<file path="config.mk">
export PLATFORM = asap7
export DESIGN_NAME = banner_scroll_ctrl
export DESIGN_NICKNAME = d
export VERILOG_FILES = /design/src/rtl/banner_scroll_ctrl.sv
export SDC_FILE = /design/constraint.sdc
export NUM_CORES = 1
export LEC_CHECK = 0
export ABC_AREA = 1
export CORE_ASPECT_RATIO = 1.25
export CORE_MARGIN = 1
export CORE_UTILIZATION = 58
export CORNER = WC
export DETAILED_ROUTE_END_ITERATION = 12
export DONT_BUFFER_PORTS = 1
export PLACE_DENSITY = 0.85
export SLEW_MARGIN = 10
export SYNTH_ARGS = -nofsm -noshare
export SYNTH_HDL_FRONTEND = slang
export SYNTH_SLANG_ARGS = --single-unit
</file>
<file path="constraint.sdc">
# times in ps, capacitances in fF
create_clock -name clk -period 480 [get_ports clk]
set_input_delay 96 -clock clk [delete_from_list [all_inputs] [get_ports clk]]
set_output_delay 96 -clock clk [all_outputs]
set_load 0.5 [all_outputs]
</file>
<file path="src/rtl/banner_scroll_ctrl.sv">
// Banner scroll controller: steps a horizontal scroll offset on frame
// boundaries and answers per-pixel lookups against the selected banner ROM
// through a fixed two-stage pipeline.
module banner_scroll_ctrl #(
  parameter int WIDTH    = 71,
  parameter int ROWS     = 15,
  parameter int SCREEN_W = 32,
  parameter int TICK_DIV = 1500000,
  parameter int NWORDS   = 8
) (
  input  logic             clk,
  input  logic             rst,
  input  logic             start,
  input  logic             stop,
  input  logic             loop_en,
  input  logic [2:0]       word_sel,
  input  logic             frame_start,
  input  logic             pix_req,
  input  logic [4:0]       pix_x,
  input  logic [3:0]       pix_y,
  output logic [2:0]       rom_sel,
  output logic [4:0]       rom_addr,
  input  logic [WIDTH-1:0] rom_data,
  output logic             pix_valid,
  output logic             pix_on,
  output logic             busy,
  output logic             done
);

  localparam int TW = $clog2(TICK_DIV);
  localparam logic [TW-1:0] TICK_LAST = TW'(TICK_DIV - 1);
  localparam logic [6:0]    OFF_LAST  = 7'(WIDTH + SCREEN_W - 1);
  localparam logic [7:0]    SUM_LO    = 8'(SCREEN_W);
  localparam logic [7:0]    SUM_HI    = 8'(SCREEN_W + WIDTH);
  localparam logic [4:0]    ROWS_LIM  = 5'(ROWS);
  localparam logic [6:0]    COL_MSB   = 7'(WIDTH - 1);

  typedef enum logic {S_IDLE, S_RUN} state_t;

  state_t          state_reg, state_next;
  logic [6:0]      offset_reg, offset_next;
  logic [TW-1:0]   tick_reg, tick_next;
  logic            pending_reg, pending_next;
  logic [2:0]      rom_sel_reg, rom_sel_next;
  logic            done_reg, done_next;
  logic            busy_reg;
  logic            tick_wrap;
  logic            word_ok;

  // Lookup pipeline
  logic [7:0]      sum;
  logic            vis_next, vis_reg;
  logic [6:0]      col_next, col_reg;
  logic [6:0]      bit_idx;
  logic            req_d1_reg;
  logic            pix_valid_reg, pix_on_reg;

  assign tick_wrap = (state_reg == S_RUN) && (tick_reg == TICK_LAST);
  assign word_ok   = 32'(word_sel) < NWORDS;

  // Next-state logic: stop beats start, start (re)arms, RUN ticks and steps
  always_comb begin
    state_next   = state_reg;
    offset_next  = offset_reg;
    tick_next    = tick_reg;
    pending_next = pending_reg;
    rom_sel_next = rom_sel_reg;
    done_next    = 1'b0;
    if (stop) begin
      state_next   = S_IDLE;
      offset_next  = '0;
      tick_next    = '0;
      pending_next = 1'b0;
    end else if (start) begin
      state_next   = S_RUN;
      offset_next  = '0;
      tick_next    = '0;
      pending_next = 1'b0;
      rom_sel_next = word_ok ? word_sel : 3'd0;
    end else if (state_reg == S_RUN) begin
      tick_next    = tick_wrap ? '0 : tick_reg + TW'(1);
      pending_next = pending_reg | tick_wrap;
      // A pending step is consumed only at a frame boundary to avoid tearing
      if (frame_start && pending_reg) begin
        pending_next = tick_wrap;
        if (offset_reg != OFF_LAST) begin
          offset_next = offset_reg + 7'd1;
        end else if (loop_en) begin
          offset_next = '0;
        end else begin
          state_next  = S_IDLE;
          offset_next = '0;
          tick_next   = '0;
          done_next   = 1'b1;
        end
      end
    end
  end

  // Control state register
  always_ff @(posedge clk) begin
    if (rst) begin
      state_reg   <= S_IDLE;
      offset_reg  <= '0;
      tick_reg    <= '0;
      pending_reg <= 1'b0;
      rom_sel_reg <= 3'd0;
      done_reg    <= 1'b0;
      busy_reg    <= 1'b0;
    end else begin
      state_reg   <= state_next;
      offset_reg  <= offset_next;
      tick_reg    <= tick_next;
      pending_reg <= pending_next;
      rom_sel_reg <= rom_sel_next;
      done_reg    <= done_next;
      busy_reg    <= (state_next == S_RUN);
    end
  end

  // Stage 0: screen column plus offset lands in banner space at sum-SCREEN_W
  always_comb begin
    sum      = {3'b000, pix_x} + {1'b0, offset_reg};
    vis_next = pix_req && (state_reg == S_RUN) && ({1'b0, pix_y} < ROWS_LIM) &&
               (sum >= SUM_LO) && (sum < SUM_HI);
    // Column forced to 0 when invisible so the ROM bit select stays in range
    col_next = vis_next ? 7'(sum - SUM_LO) : 7'd0;
  end

  assign bit_idx = COL_MSB - col_reg;

  // Two-stage lookup pipeline; rom_data lines up with the stage-1 registers
  always_ff @(posedge clk) begin
    if (rst) begin
      vis_reg       <= 1'b0;
      col_reg       <= '0;
      req_d1_reg    <= 1'b0;
      pix_valid_reg <= 1'b0;
      pix_on_reg    <= 1'b0;
    end else begin
      vis_reg       <= vis_next;
      col_reg       <= col_next;
      req_d1_reg    <= pix_req;
      pix_valid_reg <= req_d1_reg;
      pix_on_reg    <= vis_reg & rom_data[bit_idx];
    end
  end

  assign rom_addr  = {1'b0, pix_y};
  assign rom_sel   = rom_sel_reg;
  assign pix_valid = pix_valid_reg;
  assign pix_on    = pix_on_reg;
  assign busy      = busy_reg;
  assign done      = done_reg;

endmodule

</file>
<file path="asap7_excerpts/config.mk">
# Some lines of asap7/config.mk
# The design's config.mk overrides what is set with ?=.
export DONT_USE_CELLS          = *x1p*_ASAP7* *xp*_ASAP7*
export DONT_USE_CELLS          += SDF* ICG*
export IO_PLACER_H             ?= M4
export IO_PLACER_V             ?= M5
export MIN_ROUTING_LAYER       ?= M2
export MIN_CLK_ROUTING_LAYER   ?= M4
export MAX_ROUTING_LAYER       ?= M7
</file>
<file path="asap7_excerpts/tech.lef">
# Some lines of asap7/lef/asap7_tech_1x_201209.lef
LAYER M2
  TYPE ROUTING ;
  DIRECTION HORIZONTAL ;
  WIDTH 0.018 ;
  PITCH 0.045 0.036 ;
END M2
LAYER M3
  TYPE ROUTING ;
  DIRECTION VERTICAL ;
  PITCH 0.036 ;
  WIDTH 0.018 ;
END M3
LAYER M4
  TYPE ROUTING ;
  DIRECTION HORIZONTAL ;
  PITCH 0.048 ;
  WIDTH 0.024 ;
END M4
LAYER M5
  TYPE ROUTING ;
  DIRECTION VERTICAL ;
  PITCH 0.048 ;
  WIDTH 0.024 ;
END M5
LAYER M6
  TYPE ROUTING ;
  DIRECTION HORIZONTAL ;
  PITCH 0.064 ;
  WIDTH 0.032 ;
END M6
LAYER M7
  TYPE ROUTING ;
  DIRECTION VERTICAL ;
  PITCH 0.064 ;
  WIDTH 0.032 ;
  TYPE ROUTING ;
  DIRECTION VERTICAL ;
END M7
# Some lines of asap7/lef/asap7sc7p5t_28_R_1x_220121a.lef
SITE asap7sc7p5t
  CLASS CORE ;
  SIZE 0.054 BY 0.270 ;
END asap7sc7p5t
</file>
<file path="asap7_excerpts/setRC.tcl">
# Some lines of asap7/setRC.tcl
# kohm/um and fF/um, for estimates until the routed wires are extracted.
set_layer_rc -layer M2 -resistance 4.62311E-02 -capacitance 1.84542E-01
set_layer_rc -layer M3 -resistance 3.63251E-02 -capacitance 1.53955E-01
set_layer_rc -layer M4 -resistance 2.03083E-02 -capacitance 1.89434E-01
set_layer_rc -layer M5 -resistance 1.93005E-02 -capacitance 1.71593E-01
set_layer_rc -layer M6 -resistance 1.18619E-02 -capacitance 1.76146E-01
set_layer_rc -layer M7 -resistance 1.25311E-02 -capacitance 1.47030E-01
set_wire_rc -signal -resistance 3.23151E-02 -capacitance 1.73323E-01
set_wire_rc -clock -resistance 5.13971E-02 -capacitance 1.44549E-01
</file>
<file path="asap7_excerpts/cells.lib">
/* Parts of the Liberty data used for synthesis and timing (excerpt, values as in the source).
   Cells: for some kinds of gate, the type with the most total area after synthesis of run 1. Some
   cells of the worst setup path after layout of run 1 are included. Some of that path's arcs have
   their delay table, in full. All files have the units and conditions of the first. Everything else
   is left out. */
/* asap7/lib/NLDM/asap7sc7p5t_AO_RVT_SS_nldm_211120.lib.gz */
library (asap7sc7p5t_AO_RVT_SS_nldm_211120) {
  delay_model : table_lookup;
  capacitive_load_unit (1,ff);
  leakage_power_unit : "1pW";
  time_unit : "1ps";
  voltage_unit : "1V";
  nom_temperature : 100;
  nom_voltage : 0.63;
  operating_conditions (PVT_0P63V_100C) {
    process : 1;
    temperature : 100;
    voltage : 0.63;
  }
  cell (AOI21x1_ASAP7_75t_R) {
    area : 0.11664;
    leakage_power () {
      value : 1808.77;
    }
    pin (Y) {
      direction : output;
      function : "(!A1 * !B) + (!A2 * !B)";
    }
    pin (A1) {
      direction : input;
      capacitance : 1.02945;
    }
    pin (A2) {
      direction : input;
      capacitance : 0.885352;
    }
    pin (B) {
      direction : input;
      capacitance : 1.06635;
    }
  }
}
/* asap7/lib/NLDM/asap7sc7p5t_INVBUF_RVT_SS_nldm_220122.lib.gz */
library (asap7sc7p5t_INVBUF_RVT_SS_nldm_211120) {
  lu_table_template (delay_template_7x7_x1) {
    variable_1 : input_net_transition;
    variable_2 : total_output_net_capacitance;
  }
  cell (INVx2_ASAP7_75t_R) {
    area : 0.05832;
    pin (Y) {
      direction : output;
      function : "!A";
      timing () {
        related_pin : "A";
        timing_sense : negative_unate;
        timing_type : combinational;
        cell_fall (delay_template_7x7_x1) {
          index_1 ("5, 10, 20, 40, 80, 160, 320");
          index_2 ("1.44, 2.88, 5.76, 11.52, 23.04, 46.08, 92.16");
          values ( \
            "7.64839, 11.1772, 18.1694, 32.1173, 59.9632, 115.725, 227.122", \
            "9.46342, 13.0007, 20.0403, 33.9318, 61.8148, 117.44, 228.859", \
            "12.669, 16.7959, 23.8112, 37.7325, 65.6073, 121.241, 232.515", \
            "17.0873, 22.8326, 31.5101, 45.5291, 73.4547, 129.268, 240.304", \
            "23.0666, 31.2309, 43.3065, 60.842, 88.9141, 143.928, 254.577", \
            "31.041, 42.288, 59.2652, 84.1483, 119.386, 175.811, 286.956", \
            "41.5641, 57.5085, 81.2322, 115.708, 165.692, 236.708, 349.171" \
          );
        }
      }
    }
    pin (A) {
      direction : input;
      capacitance : 1.10936;
    }
  }
}
/* asap7/lib/NLDM/asap7sc7p5t_OA_RVT_SS_nldm_211120.lib.gz */
library (asap7sc7p5t_OA_RVT_SS_nldm_211120) {
  cell (OAI21x1_ASAP7_75t_R) {
    area : 0.11664;
    leakage_power () {
      value : 1909.21;
    }
    pin (Y) {
      direction : output;
      function : "(!A1 * !A2) + (!B)";
    }
    pin (A1) {
      direction : input;
      capacitance : 1.02824;
    }
    pin (A2) {
      direction : input;
      capacitance : 0.874367;
    }
    pin (B) {
      direction : input;
      capacitance : 1.16756;
    }
  }
}
/* asap7/lib/NLDM/asap7sc7p5t_SEQ_RVT_SS_nldm_220123.lib */
library (asap7sc7p5t_SEQ_RVT_SS_nldm_220123) {
  lu_table_template (delay_template_7x7) {
    variable_1 : input_net_transition;
    variable_2 : total_output_net_capacitance;
  }
  cell (DFFHQNx1_ASAP7_75t_R) {
    area : 0.2916;
    leakage_power () {
      value : 3148.24;
    }
    pin (QN) {
      direction : output;
      function : "IQN";
      timing () {
        related_pin : "CLK";
        timing_sense : non_unate;
        timing_type : rising_edge;
        cell_rise (delay_template_7x7) {
          index_1 ("5, 10, 20, 40, 80, 160, 320");
          index_2 ("0.72, 1.44, 2.88, 5.76, 11.52, 23.04, 46.08");
          values ( \
            "68.8935, 76.5347, 89.0468, 110.158, 148.157, 222.098, 369.315", \
            "70.7005, 78.3365, 90.8545, 111.962, 149.964, 223.905, 371.122", \
            "74.3807, 82.0118, 94.5251, 115.641, 153.635, 227.579, 374.803", \
            "81.1795, 88.81, 101.323, 122.435, 160.434, 234.392, 381.591", \
            "91.51, 99.1698, 111.686, 132.8, 170.79, 244.732, 391.961", \
            "106.218, 113.873, 126.389, 147.51, 185.513, 259.439, 406.666", \
            "126.752, 134.408, 146.944, 168.06, 206.058, 280.033, 427.459" \
          );
        }
      }
    }
    pin (CLK) {
      direction : input;
      capacitance : 0.446638;
    }
    pin (D) {
      direction : input;
      capacitance : 0.524726;
    }
    ff (IQN,IQNN) {
      clocked_on : "CLK";
      next_state : "!D";
    }
  }
}
/* asap7/lib/NLDM/asap7sc7p5t_SIMPLE_RVT_SS_nldm_211120.lib.gz */
library (asap7sc7p5t_SIMPLE_RVT_SS_nldm_211120) {
  lu_table_template (delay_template_7x7_x1) {
    variable_1 : input_net_transition;
    variable_2 : total_output_net_capacitance;
  }
  cell (FAx1_ASAP7_75t_R) {
    area : 0.20412;
    pin (CON) {
      direction : output;
      function : "(!A * !B) + (!A * !CI) + (!B * !CI)";
    }
    pin (SN) {
      direction : output;
      function : "(A * B * !CI) + (A * !B * CI) + (!A * B * CI) + (!A * !B * !CI)";
      timing () {
        related_pin : "CI";
        timing_sense : non_unate;
        timing_type : combinational;
        cell_fall (delay_template_7x7_x1) {
          index_1 ("5, 10, 20, 40, 80, 160, 320");
          index_2 ("0.72, 1.44, 2.88, 5.76, 11.52, 23.04, 46.08");
          values ( \
            "56.3075, 78.4025, 122.069, 209.16, 383.219, 730.511, 1426.14", \
            "57.432, 79.6795, 123.472, 210.857, 384.517, 732.077, 1427.81", \
            "60.3118, 82.4697, 126.206, 213.681, 387.4, 735.113, 1430.65", \
            "65.8908, 87.9102, 131.954, 219.556, 393.274, 741.069, 1436.54", \
            "77.0041, 100.168, 144.873, 230.908, 405.218, 752.861, 1448.42", \
            "93.9464, 120.632, 168.31, 255.408, 429.187, 776.924, 1472.21", \
            "116.048, 148.639, 206.048, 303.409, 480.23, 825.524, 1520.3" \
          );
        }
      }
    }
    pin (A) {
      direction : input;
      capacitance : 1.68142;
    }
    pin (B) {
      direction : input;
      capacitance : 1.83977;
    }
    pin (CI) {
      direction : input;
      capacitance : 1.3961;
    }
  }
  cell (NAND2x1_ASAP7_75t_R) {
    area : 0.08748;
    leakage_power () {
      value : 1019.9;
    }
    pin (Y) {
      direction : output;
      function : "(!A) + (!B)";
    }
    pin (A) {
      direction : input;
      capacitance : 0.924899;
    }
    pin (B) {
      direction : input;
      capacitance : 0.924444;
    }
  }
}
</file>
# Use of the excerpt's cells after synthesis of run 1
# cell n total_area_um2
set synth_cell_usage {}
lappend synth_cell_usage {DFFHQNx1 45 13.122}
lappend synth_cell_usage {NAND2x1 57 4.986}
lappend synth_cell_usage {AOI21x1 36 4.199}
lappend synth_cell_usage {OAI21x1 25 2.916}
lappend synth_cell_usage {INVx2 9 0.525}
lappend synth_cell_usage {FAx1 2 0.408}
lappend synth_cell_usage {{other types (33)} 267 25.996}
lappend synth_cell_usage {{all cells} 441 52.153}

# Worst setup path after layout of run 1, arc by arc
# With extracted wires. A load is pins plus wire; the timer also models wire resistance, so a delay can differ from the table's value at that load.
dict set report layout_path_start {
  kind {register to register}
  launch_clock_arrival_ps 85.2
}
# cell arc edges wire_delay_in_ps input_slew_ps load_cap_fF cell_delay_ps
set layout_arcs {}
lappend layout_arcs {DFFHQNx1 {CLK to QN} {rise to rise} 0.0 63.2 1.80 97.9}
lappend layout_arcs {INVx2 {A to Y} {rise to fall} 0.1 44.2 1.63 18.5}
lappend layout_arcs {AND2x4 {A to Y} {fall to fall} 0.1 18.9 1.55 31.2}
lappend layout_arcs {FAx1 {CI to CON} {fall to rise} 0.2 11.7 2.74 56.0}
lappend layout_arcs {FAx1 {CI to SN} {rise to fall} 0.2 107.2 0.61 79.2}
lappend layout_arcs {INVx1 {A to Y} {fall to rise} 0.0 51.6 1.69 31.4}
lappend layout_arcs {AOI21x1 {B to Y} {rise to fall} 0.1 37.9 0.48 16.9}
lappend layout_arcs {OA211x2 {B to Y} {fall to fall} 0.0 17.3 1.45 56.7}
lappend layout_arcs {NOR3x1 {A to Y} {fall to rise} 0.2 24.1 1.06 20.7}
lappend layout_arcs {OAI21x1 {A1 to Y} {rise to fall} 0.1 28.8 1.39 19.4}
lappend layout_arcs {BUFx6f {A to Y} {fall to fall} 0.2 26.2 9.98 38.0}
lappend layout_arcs {NOR3x1 {A to Y} {fall to rise} 0.8 25.6 0.68 18.3}
dict set report layout_path_end {
  arrival_ps 571.4
  t_required_ps 539.8
  setup_slack_ps -31.6
}

==> results of run 1 <==
[cells in the final DEF (no fill, tap or decap), types with 2 or more instances in the layout]
master    synthesis  routed
AND3x1           20      20
NAND2x1          57      57
NAND2x2           2       2
AND3x2            4       4
FAx1              2       2
XOR2x2           10      10
INVx1            58      56
AO21x1           12      12
AOI22x1          13      13
DFFHQNx1         45      45
OR2x2             4       4
OAI21x1          25      25
AOI211x1          2       2
NOR2x1           24      24
OA211x2           5       5
OA21x2            5       5
NOR2x2            7       7
BUFx4f            3       2
AND3x4            5       5
AND2x2           31      29
AO22x1            4       4
BUFx2            12      21
AND2x4            1       3
OR3x1             6       6
OA22x2            3       3
INVx2             9      11
BUFx3             3       2
NAND3x1           5       5
AOI21x1          36      36
NOR3x1            9       9
BUFx6f            4       2
AND4x1            6       6
XNOR2x2           3       3
[final timing paths]
path,slack (ps),cells past startpoint,endpoint,startpoint
max,-32,11,col_reg[3]$_SDFF_PP0_,offset_reg[0]$_SDFFE_PP0P_
min,9,2,done$_SDFF_PP0_,loop_en
min reg2reg,71,1,pix_valid$_SDFF_PP0_,req_d1_reg$_SDFF_PP0_
max reg2reg,-32,11,col_reg[3]$_SDFF_PP0_,offset_reg[0]$_SDFFE_PP0P_
[metal layers]
layer,wire length [um],global-route usage,part of all wire,up-vias
M7,0,0,0,-
M5,40,0.0321,0.045,0
M2,309,0.168,0.35,1791
M6,0,0,0,0
M4,107,0.0348,0.12,41
M1,-,-,-,1435
M3,427,0.170,0.48,175
[worst max-delay path, cell delays in order (launching register included)]
cell,delay (ps)
DFFHQNx1,98
INVx2,18
AND2x4,31
FAx1,56
FAx1,79
INVx1,31
AOI21x1,17
OA211x2,57
NOR3x1,21
OAI21x1,19
BUFx6f,38
NOR3x1,18
[stage by stage]
| stage | area (sq um) | hold slack [ps] | total power (W) | std cells | util |
|---|---|---|---|---|---|
| 2_1_floorplan | 52.3 | 70.2 | 0.000106 | 441 | - |
| 3_3_place_gp | 53.3 | 71.5 | 0.000105 | 507 | 0.617 |
| 4_1_cts | 54.6 | 6.97 | 0.000151 | 520 | 0.632 |
| 5_1_grt | 54.9 | 2.80 | 0.000154 | 523 | 0.635 |
| 3_5_place_dp | 53.3 | 72.3 | 0.000106 | 507 | 0.617 |
| 6_report | 54.9 | 9.27 | 0.000150 | 523 | 0.635 |
[synthesized netlist by cell type, drive strengths merged]
| library cell | number | share of area |
|---|---|---|
| XNOR2 | 3 | 0.0092 |
| NAND3 | 5 | 0.015 |
| AND3 | 29 | 0.061 |
| AOI22 | 13 | 0.036 |
| AO22 | 4 | 0.010 |
| AOI211 | 2 | 0.0067 |
| DFFHQN | 45 | 0.25 |
| OR4 | 1 | 0.0020 |
| OR2 | 4 | 0.0067 |
| TIELO | 1 | 0.00084 |
| OR3 | 6 | 0.010 |
| NOR2 | 31 | 0.060 |
| OA22 | 3 | 0.0084 |
| OA21 | 5 | 0.0098 |
| NAND2 | 59 | 0.10 |
| AND4 | 7 | 0.014 |
| BUF | 22 | 0.040 |
| AND2 | 32 | 0.055 |
| INV | 68 | 0.060 |
| AO21 | 12 | 0.020 |
| FA | 2 | 0.0078 |
| NOR3 | 10 | 0.033 |
| OA211 | 5 | 0.011 |
| OAI22 | 1 | 0.0028 |
| OAI21 | 25 | 0.056 |
| XOR2 | 10 | 0.031 |
| AOI21 | 36 | 0.081 |
[repair_timing]
item / 4_1_cts / 5_1_grt
pin swaps: 3 / 0
endpoints found under the setup margin: 9 / 9
cloned: 0 / 0
setup buffers: 4 / 3
endpoints found under the hold margin: 1 / 0
gates resized for setup: 2 / 1
hold buffers: 1 / 0
[cell families (layout without fill, tap and decap cells)]
kind of cell | Yosys count | in the layout | share of synthesized area
AOI/OAI and AO/OA | 106 | 106 | 0.242
other | 1 | 1 | 0.000839
DFF | 45 | 45 | 0.252
adders and majority gates | 2 | 2 | 0.00783
and+or+nand+nor | 184 | 184 | 0.358
xor gates and xnor gates | 13 | 13 | 0.0400
buffers and inverters | 90 | 96 | 0.0998
[power by group through the flow]
stage               clock network [W]  registers (W)  logic [W]
global placement                    0      0.0000918  0.0000136
finish                      0.0000479      0.0000880  0.0000141
detailed placement                  0      0.0000918  0.0000137
floorplan                           0      0.0000917  0.0000139
global route                0.0000508      0.0000881  0.0000149
CTS                         0.0000488      0.0000880  0.0000142
[cell type report]
type / instances / share of cell area
Timing Repair Buffer: 20 / 0.0298
Sequential cell: 45 / 0.239
Tap cell: 76 / 0.0404
Inverter: 68 / 0.0577
Multi-Input combinational cell: 305 / 0.618
Tie cell: 1 / 0.000797
Clock buffer: 8 / 0.0146
==> run_results.csv, run 1 <==
group,metric,value,unit
hold_path,hold_path.class,"primary input to flop",
finish,largest_register_ffs,21,
logic_synthesis,seq_area_frac_synth,0.252,
worst_setup_path,end_kind,"flop",
power_and_ir_drop,internal_power,0.000115,W
clock_tree,cts_tree,"done",
logic_synthesis,synthDistinctLibCells,39,
clock_tree,cts.htree.levels,2,
global_routing,grt_pass1_wl,1.47,mm
worst_setup_path,cp-start-kind,"flop",
logic_synthesis,syn_inst,441,
clock_tree,cts_made_buffers,5,
global_routing,grt_max_degree,21,
sta,fmax,1950,MHz
power_and_ir_drop,p_clk_frac,0.319,
drt,dr.first_iter.drc_count,56,
sta,tns,-244,ps
power_and_ir_drop,p_per_area,2740,nW/um^2
drt,drt_pass1_iterations,2,
finish,syn_to_final_growth,5.23,%
sta,fin_worst_skew,9.84,ps
worst_setup_path,cp.arrival,571,ps
logic_synthesis,synth_seq_cells,45,
power_and_ir_drop,p_sw_frac,0.230,
sta,setup_slack,-31.6,ps
run_status,violations,"setup timing",
sta,finalHoldViolations,0,
finish,fillers,449,
floorplanning,fp.dieW,10.5,um
sta,rsz0062_at_grt,"true",
job,cap_violations,0,
worst_setup_path,crit_path_max_fanout,8,
logic_synthesis,syn_area_per_cell,0.118,sq um
drt,drcViolationCount,0,
worst_setup_path,worstSetupPathType,"flop to flop",
floorplanning,core,86.4,sq um
floorplanning,top_level_ports,102,
floorplanning,num_rows,38,
sta,slew_viol_final,0,
placement,hpwl,752,um
placement,gp_congestion,0.554,
drt,avgViaCountPerCell,6.58,
logic_synthesis,syn-cell-area,52.2,sq um
global_routing,grt.total_usage,0.0829,
placement,place_ws,-57.0,ps
clock_tree,clkTransAtPathRegs,63,ps
power_and_ir_drop,switchingPower,0.0000345,W
floorplanning,fp.dieH,12.6,um
logic_synthesis,synth_nets,533,
clock_tree,clock_sinks,45,
global_routing,grt_pass1_vias,3405,
floorplanning,initial_utilization,0.603,
worst_setup_path,cp.required,540,ps
power_and_ir_drop,peakVddDrop,1.10,mV
drt,antenna_left,0,
sta,tightest_slew,135,ps
finish,ff_latch_area,13.1,sq um
finish,diodes,0,
power_and_ir_drop,leakage,667,nW
power_and_ir_drop,seqPwrFrac,0.586,
clock_tree,clockRootBuffer,"BUFx2",
clock_tree,clock_latency,85,ps
sta,slew_headroom,0.577,
sta,min_period,512,ps
finish,multi_input_area,33.9,sq um
global_routing,gr-total-overflow,0,
logic_synthesis,ys.warnings.count,1,
drt,wl_per_cell,1.69,um
sta,setup_viol,8,
floorplanning,dieArea,132,sq um
placement,portBuffers,0,
drt,vias,3442,
run_status,status,"finished, violations left",
finish,final_nets,538,
clock_tree,clockBufferDepth,2,
finish,drive_gt1_frac,0.273,
power_and_ir_drop,p_comb_frac,0.094,
drt,wl,885,um
sta,post-route-period-util,1.07,
(Power assumes the default switching activity.)
==> inputs of run 2 (changes only) <==
--- a/config.mk
+++ b/config.mk
@@ -8,11 +8,11 @@
 export ABC_AREA = 1
 export CORE_ASPECT_RATIO = 1.25
 export CORE_MARGIN = 1
-export CORE_UTILIZATION = 58
+export CORE_UTILIZATION = 55
 export CORNER = WC
 export DETAILED_ROUTE_END_ITERATION = 12
 export DONT_BUFFER_PORTS = 1
-export PLACE_DENSITY = 0.85
+export PLACE_DENSITY = 0.82
 export SLEW_MARGIN = 10
 export SYNTH_ARGS = -nofsm -noshare
 export SYNTH_HDL_FRONTEND = slang
==> run 2 against run 1 <==
Compared with the run above:
- the flow still finishes with violations (setup timing)
- clock power shrank 6.7%
- sequential power is essentially flat
- clock skew shrank 3.3 ps
- die area grew 4.5%
- largest cell class unchanged
==> run_results.csv, run 2 (same netlist as run 1, synthesis figures left out) <==
group,metric,value,unit
worst_setup_path,worstSetupPathType,"flop to flop",
clock_tree,clockBufferDepth,2,
floorplanning,num_rows,40,
drt,drt_pass1_iterations,3,
global_routing,grt_pass1_wl,1.46,mm
global_routing,gr-total-overflow,0,
sta,rsz0062_at_grt,"true",
hold_path,hold_path.class,"primary input to flop",
global_routing,grt_max_degree,18,
worst_setup_path,cp.arrival,562,ps
drt,route.m4.wl,113,um
sta,setup_viol,8,
sta,min_period,504,ps
drt,wl_per_cell,1.69,um
finish,layout_common_cells,"NAND2x1 (57), INVx1 (56), DFFHQNx1 (45), AOI21x1 (36), AND2x2 (30)",
drt,drcViolationCount,0,
worst_setup_path,crit_path_max_fanout,8,
floorplanning,top_level_ports,102,
placement,hpwl,779,um
sta,slew_viol_final,0,
global_routing,grt.total_usage,0.0809,
power_and_ir_drop,peakVddDrop,1.26,mV
drt,dr.first_iter.drc_count,53,
sta,fin_worst_skew,6.50,ps
worst_setup_path,end_kind,"flop",
job,cap_violations,0,
clock_tree,cts.htree.levels,2,
power_and_ir_drop,seqPwrFrac,0.599,
placement,portBuffers,0,
drt,vias,3410,
drt,wl_m3,437,um
power_and_ir_drop,switchingPower,0.0000332,W
clock_tree,clkTransAtPathRegs,35,ps
worst_setup_path,cp.required,538,ps
placement,gp_congestion,0.562,
finish,drive_gt1_frac,0.286,
power_and_ir_drop,internal_power,0.000113,W
sta,slew_headroom,0.595,
finish,final_cells,534,
power_and_ir_drop,p_clk_frac,0.304,
clock_tree,clock_latency,83,ps
drt,drt-m2-wl,322,um
worst_setup_path,cp-start-kind,"flop",
floorplanning,fp.dieH,12.9,um
power_and_ir_drop,p_sw_frac,0.225,
floorplanning,dieArea,138,sq um
sta,setup_slack,-23.7,ps
finish,syn_to_final_growth,6.37,%
clock_tree,cts_tree,"done",
global_routing,grt_pass1_vias,3467,
sta,post-route-period-util,1.05,
clock_tree,clock_sinks,45,
sta,tightest_slew,129,ps
placement,dp_cells,519,
floorplanning,fp.dieW,10.7,um
sta,finalHoldViolations,0,
floorplanning,initial_utilization,0.559,
clock_tree,clockRootBuffer,"BUFx4",
drt,antenna_left,0,
finish,final_common_cell,"NAND2x1",
clock_tree,cts_made_buffers,5,
drt,wl,902,um
drt,avgViaCountPerCell,6.39,
finish,diodes,0,
finish,largest_register_ffs,21,
drt,top_layer,"M5",
finish,final_nets,546,
run_status,status,"finished, violations left",
run_status,violations,"setup timing",
power_and_ir_drop,leakage,677,nW
sta,holdWs,20.8,ps
finish,fillers,478,
power_and_ir_drop,p_per_area,2660,nW/um^2
power_and_ir_drop,p_comb_frac,0.097,
sta,fmax,1990,MHz
floorplanning,core,93.3,sq um
-- run 2: area by class of cell --
cell class / count / area (sq um) / area share
flip-flops and latches: 45 / 13.1 / 0.237
clock buffers: 7 / 0.700 / 0.0126
inverters: 68 / 3.16 / 0.0570
well taps: 80 / 2.33 / 0.0420
tie cells: 1 / 0.0437 / 0.000788
multi-input cells: 305 / 33.9 / 0.611
repair buffers: 28 / 2.22 / 0.0399
-- run 2: worst paths after layout --
check                           cells past startpoint  slack (ps)                       start                    end
worst max register to register                     11         -24  offset_reg[0]$_SDFFE_PP0P_  col_reg[1]$_SDFF_PP0_
worst min register to register                      1          66       req_d1_reg$_SDFF_PP0_   pix_valid$_SDFF_PP0_
worst min-delay path                                1          21                     pix_req  req_d1_reg$_SDFF_PP0_
worst max-delay path                               11         -24  offset_reg[0]$_SDFFE_PP0P_  col_reg[1]$_SDFF_PP0_
-- run 2: worst max-delay path, stage by stage, from the launching register on --
cell	delay (ps)
DFFHQNx1	90
INVx2	19
AND2x4	31
FAx1	57
FAx1	81
INVx1	32
AOI21x1	17
OA211x2	57
NOR3x1	21
OAI21x1	18
BUFx6f	38
NOR3x1	19
-- run 2: power groups by stage --
stage	Clock [W]	Combinational [W]	Sequential, W
global route	0.0000479	0.0000150	0.0000882
detailed placement	0	0.0000138	0.0000918
finish	0.0000447	0.0000143	0.0000882
CTS	0.0000452	0.0000142	0.0000883
global placement	0	0.0000137	0.0000918
floorplan	0	0.0000139	0.0000917
-- run 2: per-stage QoR --
| stage | util | setup WS (ps) | total power [W] | instance area (sq um) | TNS [ps] |
|---|---|---|---|---|---|
| finish | 0.595 | -23.7 | 0.000147 | 55.5 | -171 |
| global route | 0.595 | -43.5 | 0.000151 | 55.5 | -327 |
| CTS | 0.590 | -23.9 | 0.000148 | 55.0 | -172 |
| detailed placement | 0.578 | -40.2 | 0.000106 | 54.0 | -293 |
| global placement | 0.578 | -22.6 | 0.000106 | 54.0 | -170 |
| floorplan | - | -37.5 | 0.000106 | 52.3 | -297 |
-- run 2: repair_timing --
| action | 4_1_cts | 5_1_grt |
|---|---|---|
| setup buffers | 3 | 4 |
| pin swaps | 3 | 3 |
| gates resized for setup | 0 | 1 |
| endpoints found under the setup margin | 8 | 8 |
| endpoints found under the hold margin | 1 | 0 |
| hold buffers | 1 | 0 |
-- run 2: routing by layer --
metal	track usage	vias to the layer above
M2	0.167	1760
M3	0.172	164
M1	-	1450
M5	0.0201	0
M7	0	-
M6	0	0
M4	0.0324	36
==> inputs of run 3 (changes only) <==
--- a/config.mk
+++ b/config.mk
@@ -13,6 +13,7 @@
 export DETAILED_ROUTE_END_ITERATION = 12
 export DONT_BUFFER_PORTS = 1
 export PLACE_DENSITY = 0.82
+export SKIP_CTS_REPAIR_TIMING = 1
 export SLEW_MARGIN = 10
 export SYNTH_ARGS = -nofsm -noshare
 export SYNTH_HDL_FRONTEND = slang
==> run 3 against run 2 <==
Compared with the run above:
- the run still ends with setup timing unresolved
- register-to-register slack got worse by 8 ps
- maximum frequency decreased by 1.5%
- worst setup slack got worse by 7.8 ps
- cell area decreased by 0.92%
- sequential power about the same
- sequential cell count unchanged
- largest cell class unchanged
==> run_results.csv, run 3 (same netlist as run 1, synthesis figures left out) <==
group,metric,value,unit
sta,fin_worst_skew,6.67,ps
floorplanning,initial_utilization,0.559,
sta,min_period,512,ps
sta,fmax,1960,MHz
sta,tightest_slew,136,ps
worst_setup_path,cp-start-kind,"flop",
power_and_ir_drop,leakage,665,nW
finish,drive_gt1_frac,0.276,
sta,slew_viol_final,0,
job,cap_violations,0,
run_status,status,"finished, violations left",
placement,gp_congestion,0.562,
drt,wl,899,um
finish,diodes,0,
sta,tns,-204,ps
placement,hpwl,779,um
sta,rsz0062_at_grt,"true",
placement,portBuffers,0,
worst_setup_path,worst-path-buf-inv,3,
worst_setup_path,slowest_delay,89,ps
sta,slew_headroom,0.575,
hold_path,hold_path.class,"primary input to flop",
finish,final_nets,541,
worst_setup_path,cp.arrival,568,ps
sta,holdWs,21.2,ps
worst_setup_path,rrSetupSlack,-32,ps
sta,setup_viol,8,
global_routing,gr-total-overflow,0,
worst_setup_path,crit_family,"adder cells",
floorplanning,fp.dieW,10.7,um
floorplanning,core,93.3,sq um
finish,largest_register_ffs,21,
global_routing,grt_pass1_vias,3448,
finish,fillers,488,
worst_setup_path,slowest_stage,"DFFHQNx1",
global_routing,grt.total_usage,0.0802,
worst_setup_path,crit_path_max_fanout,8,
drt,antenna_left,0,
clock_tree,clock_latency,82,ps
drt,drcViolationCount,0,
clock_tree,cts_tree,"done",
floorplanning,num_rows,40,
clock_tree,cts_made_buffers,5,
global_routing,grt_pass1_wl,1.45,mm
power_and_ir_drop,peakVddDrop,1.25,mV
clock_tree,clockRootBuffer,"BUFx4",
worst_setup_path,end_kind,"flop",
global_routing,grt_max_degree,18,
finish,final_cell_area,55.0,sq um
drt,dr.first_iter.drc_count,57,
power_and_ir_drop,p_per_area,2670,nW/um^2
clock_tree,clock_sinks,45,
sta,finalHoldViolations,0,
clock_tree,clkTransAtPathRegs,35,ps
worst_setup_path,worstSetupPathType,"flop to flop",
floorplanning,top_level_ports,102,
finish,final_common_cell,"NAND2x1",
sta,setup_slack,-31.5,ps
power_and_ir_drop,p_total,0.000147,W
clock_tree,cts.htree.levels,2,
placement,postPlaceCellArea,54.0,sq um
floorplanning,fp.dieH,12.9,um
drt,wl_per_cell,1.70,um
floorplanning,dieArea,138,sq um
drt,vias,3420,
clock_tree,clockBufferDepth,2,
worst_setup_path,crit_chain,"INVx2, AND2x4, FAx1, FAx1, INVx1, AOI21x1, OA211x2, NOR3x1, OAI21x1, BUFx6f, NOR3x1",
finish,syn_to_final_growth,5.39,%
run_status,violations,"setup timing",
worst_setup_path,cp.required,537,ps
placement,place_ws,-40.2,ps
sta,post-route-period-util,1.07,
finish,layout_common_cells,"NAND2x1 (57), INVx1 (56), DFFHQNx1 (45), AOI21x1 (36), AND2x2 (30)",
drt,drt_pass1_iterations,2,
drt,avgViaCountPerCell,6.47,
[run 3: cell count changes in the layout (fill, tap and decap cells not counted)]
cell	before	now
BUFx2	25	22
BUFx3	2	1
BUFx6f	2	1
NOR2x1	23	24
NOR2x2	8	7
[run 3: worst paths after layout]
check / start / endpoint / cells after the start
worst min-delay path: pix_req / req_d1_reg$_SDFF_PP0_ / 1
worst max register to register: offset_reg[0]$_SDFFE_PP0P_ / col_reg[1]$_SDFF_PP0_ / 11
worst min register to register: req_d1_reg$_SDFF_PP0_ / pix_valid$_SDFF_PP0_ / 1
worst max-delay path: offset_reg[0]$_SDFFE_PP0P_ / col_reg[1]$_SDFF_PP0_ / 11
[run 3: layout make-up]
cell class	instances	area (sq um)	share of cell area
tap	80	2.33	0.0424
timing repair buffer	23	1.76	0.0321
clock buffer	7	0.700	0.0127
multi-input combinational	305	33.8	0.616
sequential	45	13.1	0.239
tie	1	0.0437	0.000796
inverter	68	3.16	0.0576
[run 3: stage by stage]
step	utilization	cells
floorplan	-	441
global placement	0.578	519
detailed placement	0.578	519
CTS	0.586	526
global route	0.589	529
finish	0.589	529
[run 3: layer usage]
layer	wire, um	GRT usage
M6	0	0
M3	429	0.171
M7	0	0
M2	326	0.166
M5	30	0.0195
M4	113	0.0324
[run 3: power by group]
| group | total, W | internal (W) | leakage, nW | switching (W) |
|---|---|---|---|---|
| Sequential | 0.0000882 | 0.0000876 | 114 | 0.000000484 |
| Combinational | 0.0000141 | 0.00000634 | 540 | 0.00000719 |
| Clock | 0.0000446 | 0.0000193 | 11.1 | 0.0000253 |
| Total | 0.000147 | 0.000113 | 665 | 0.0000329 |
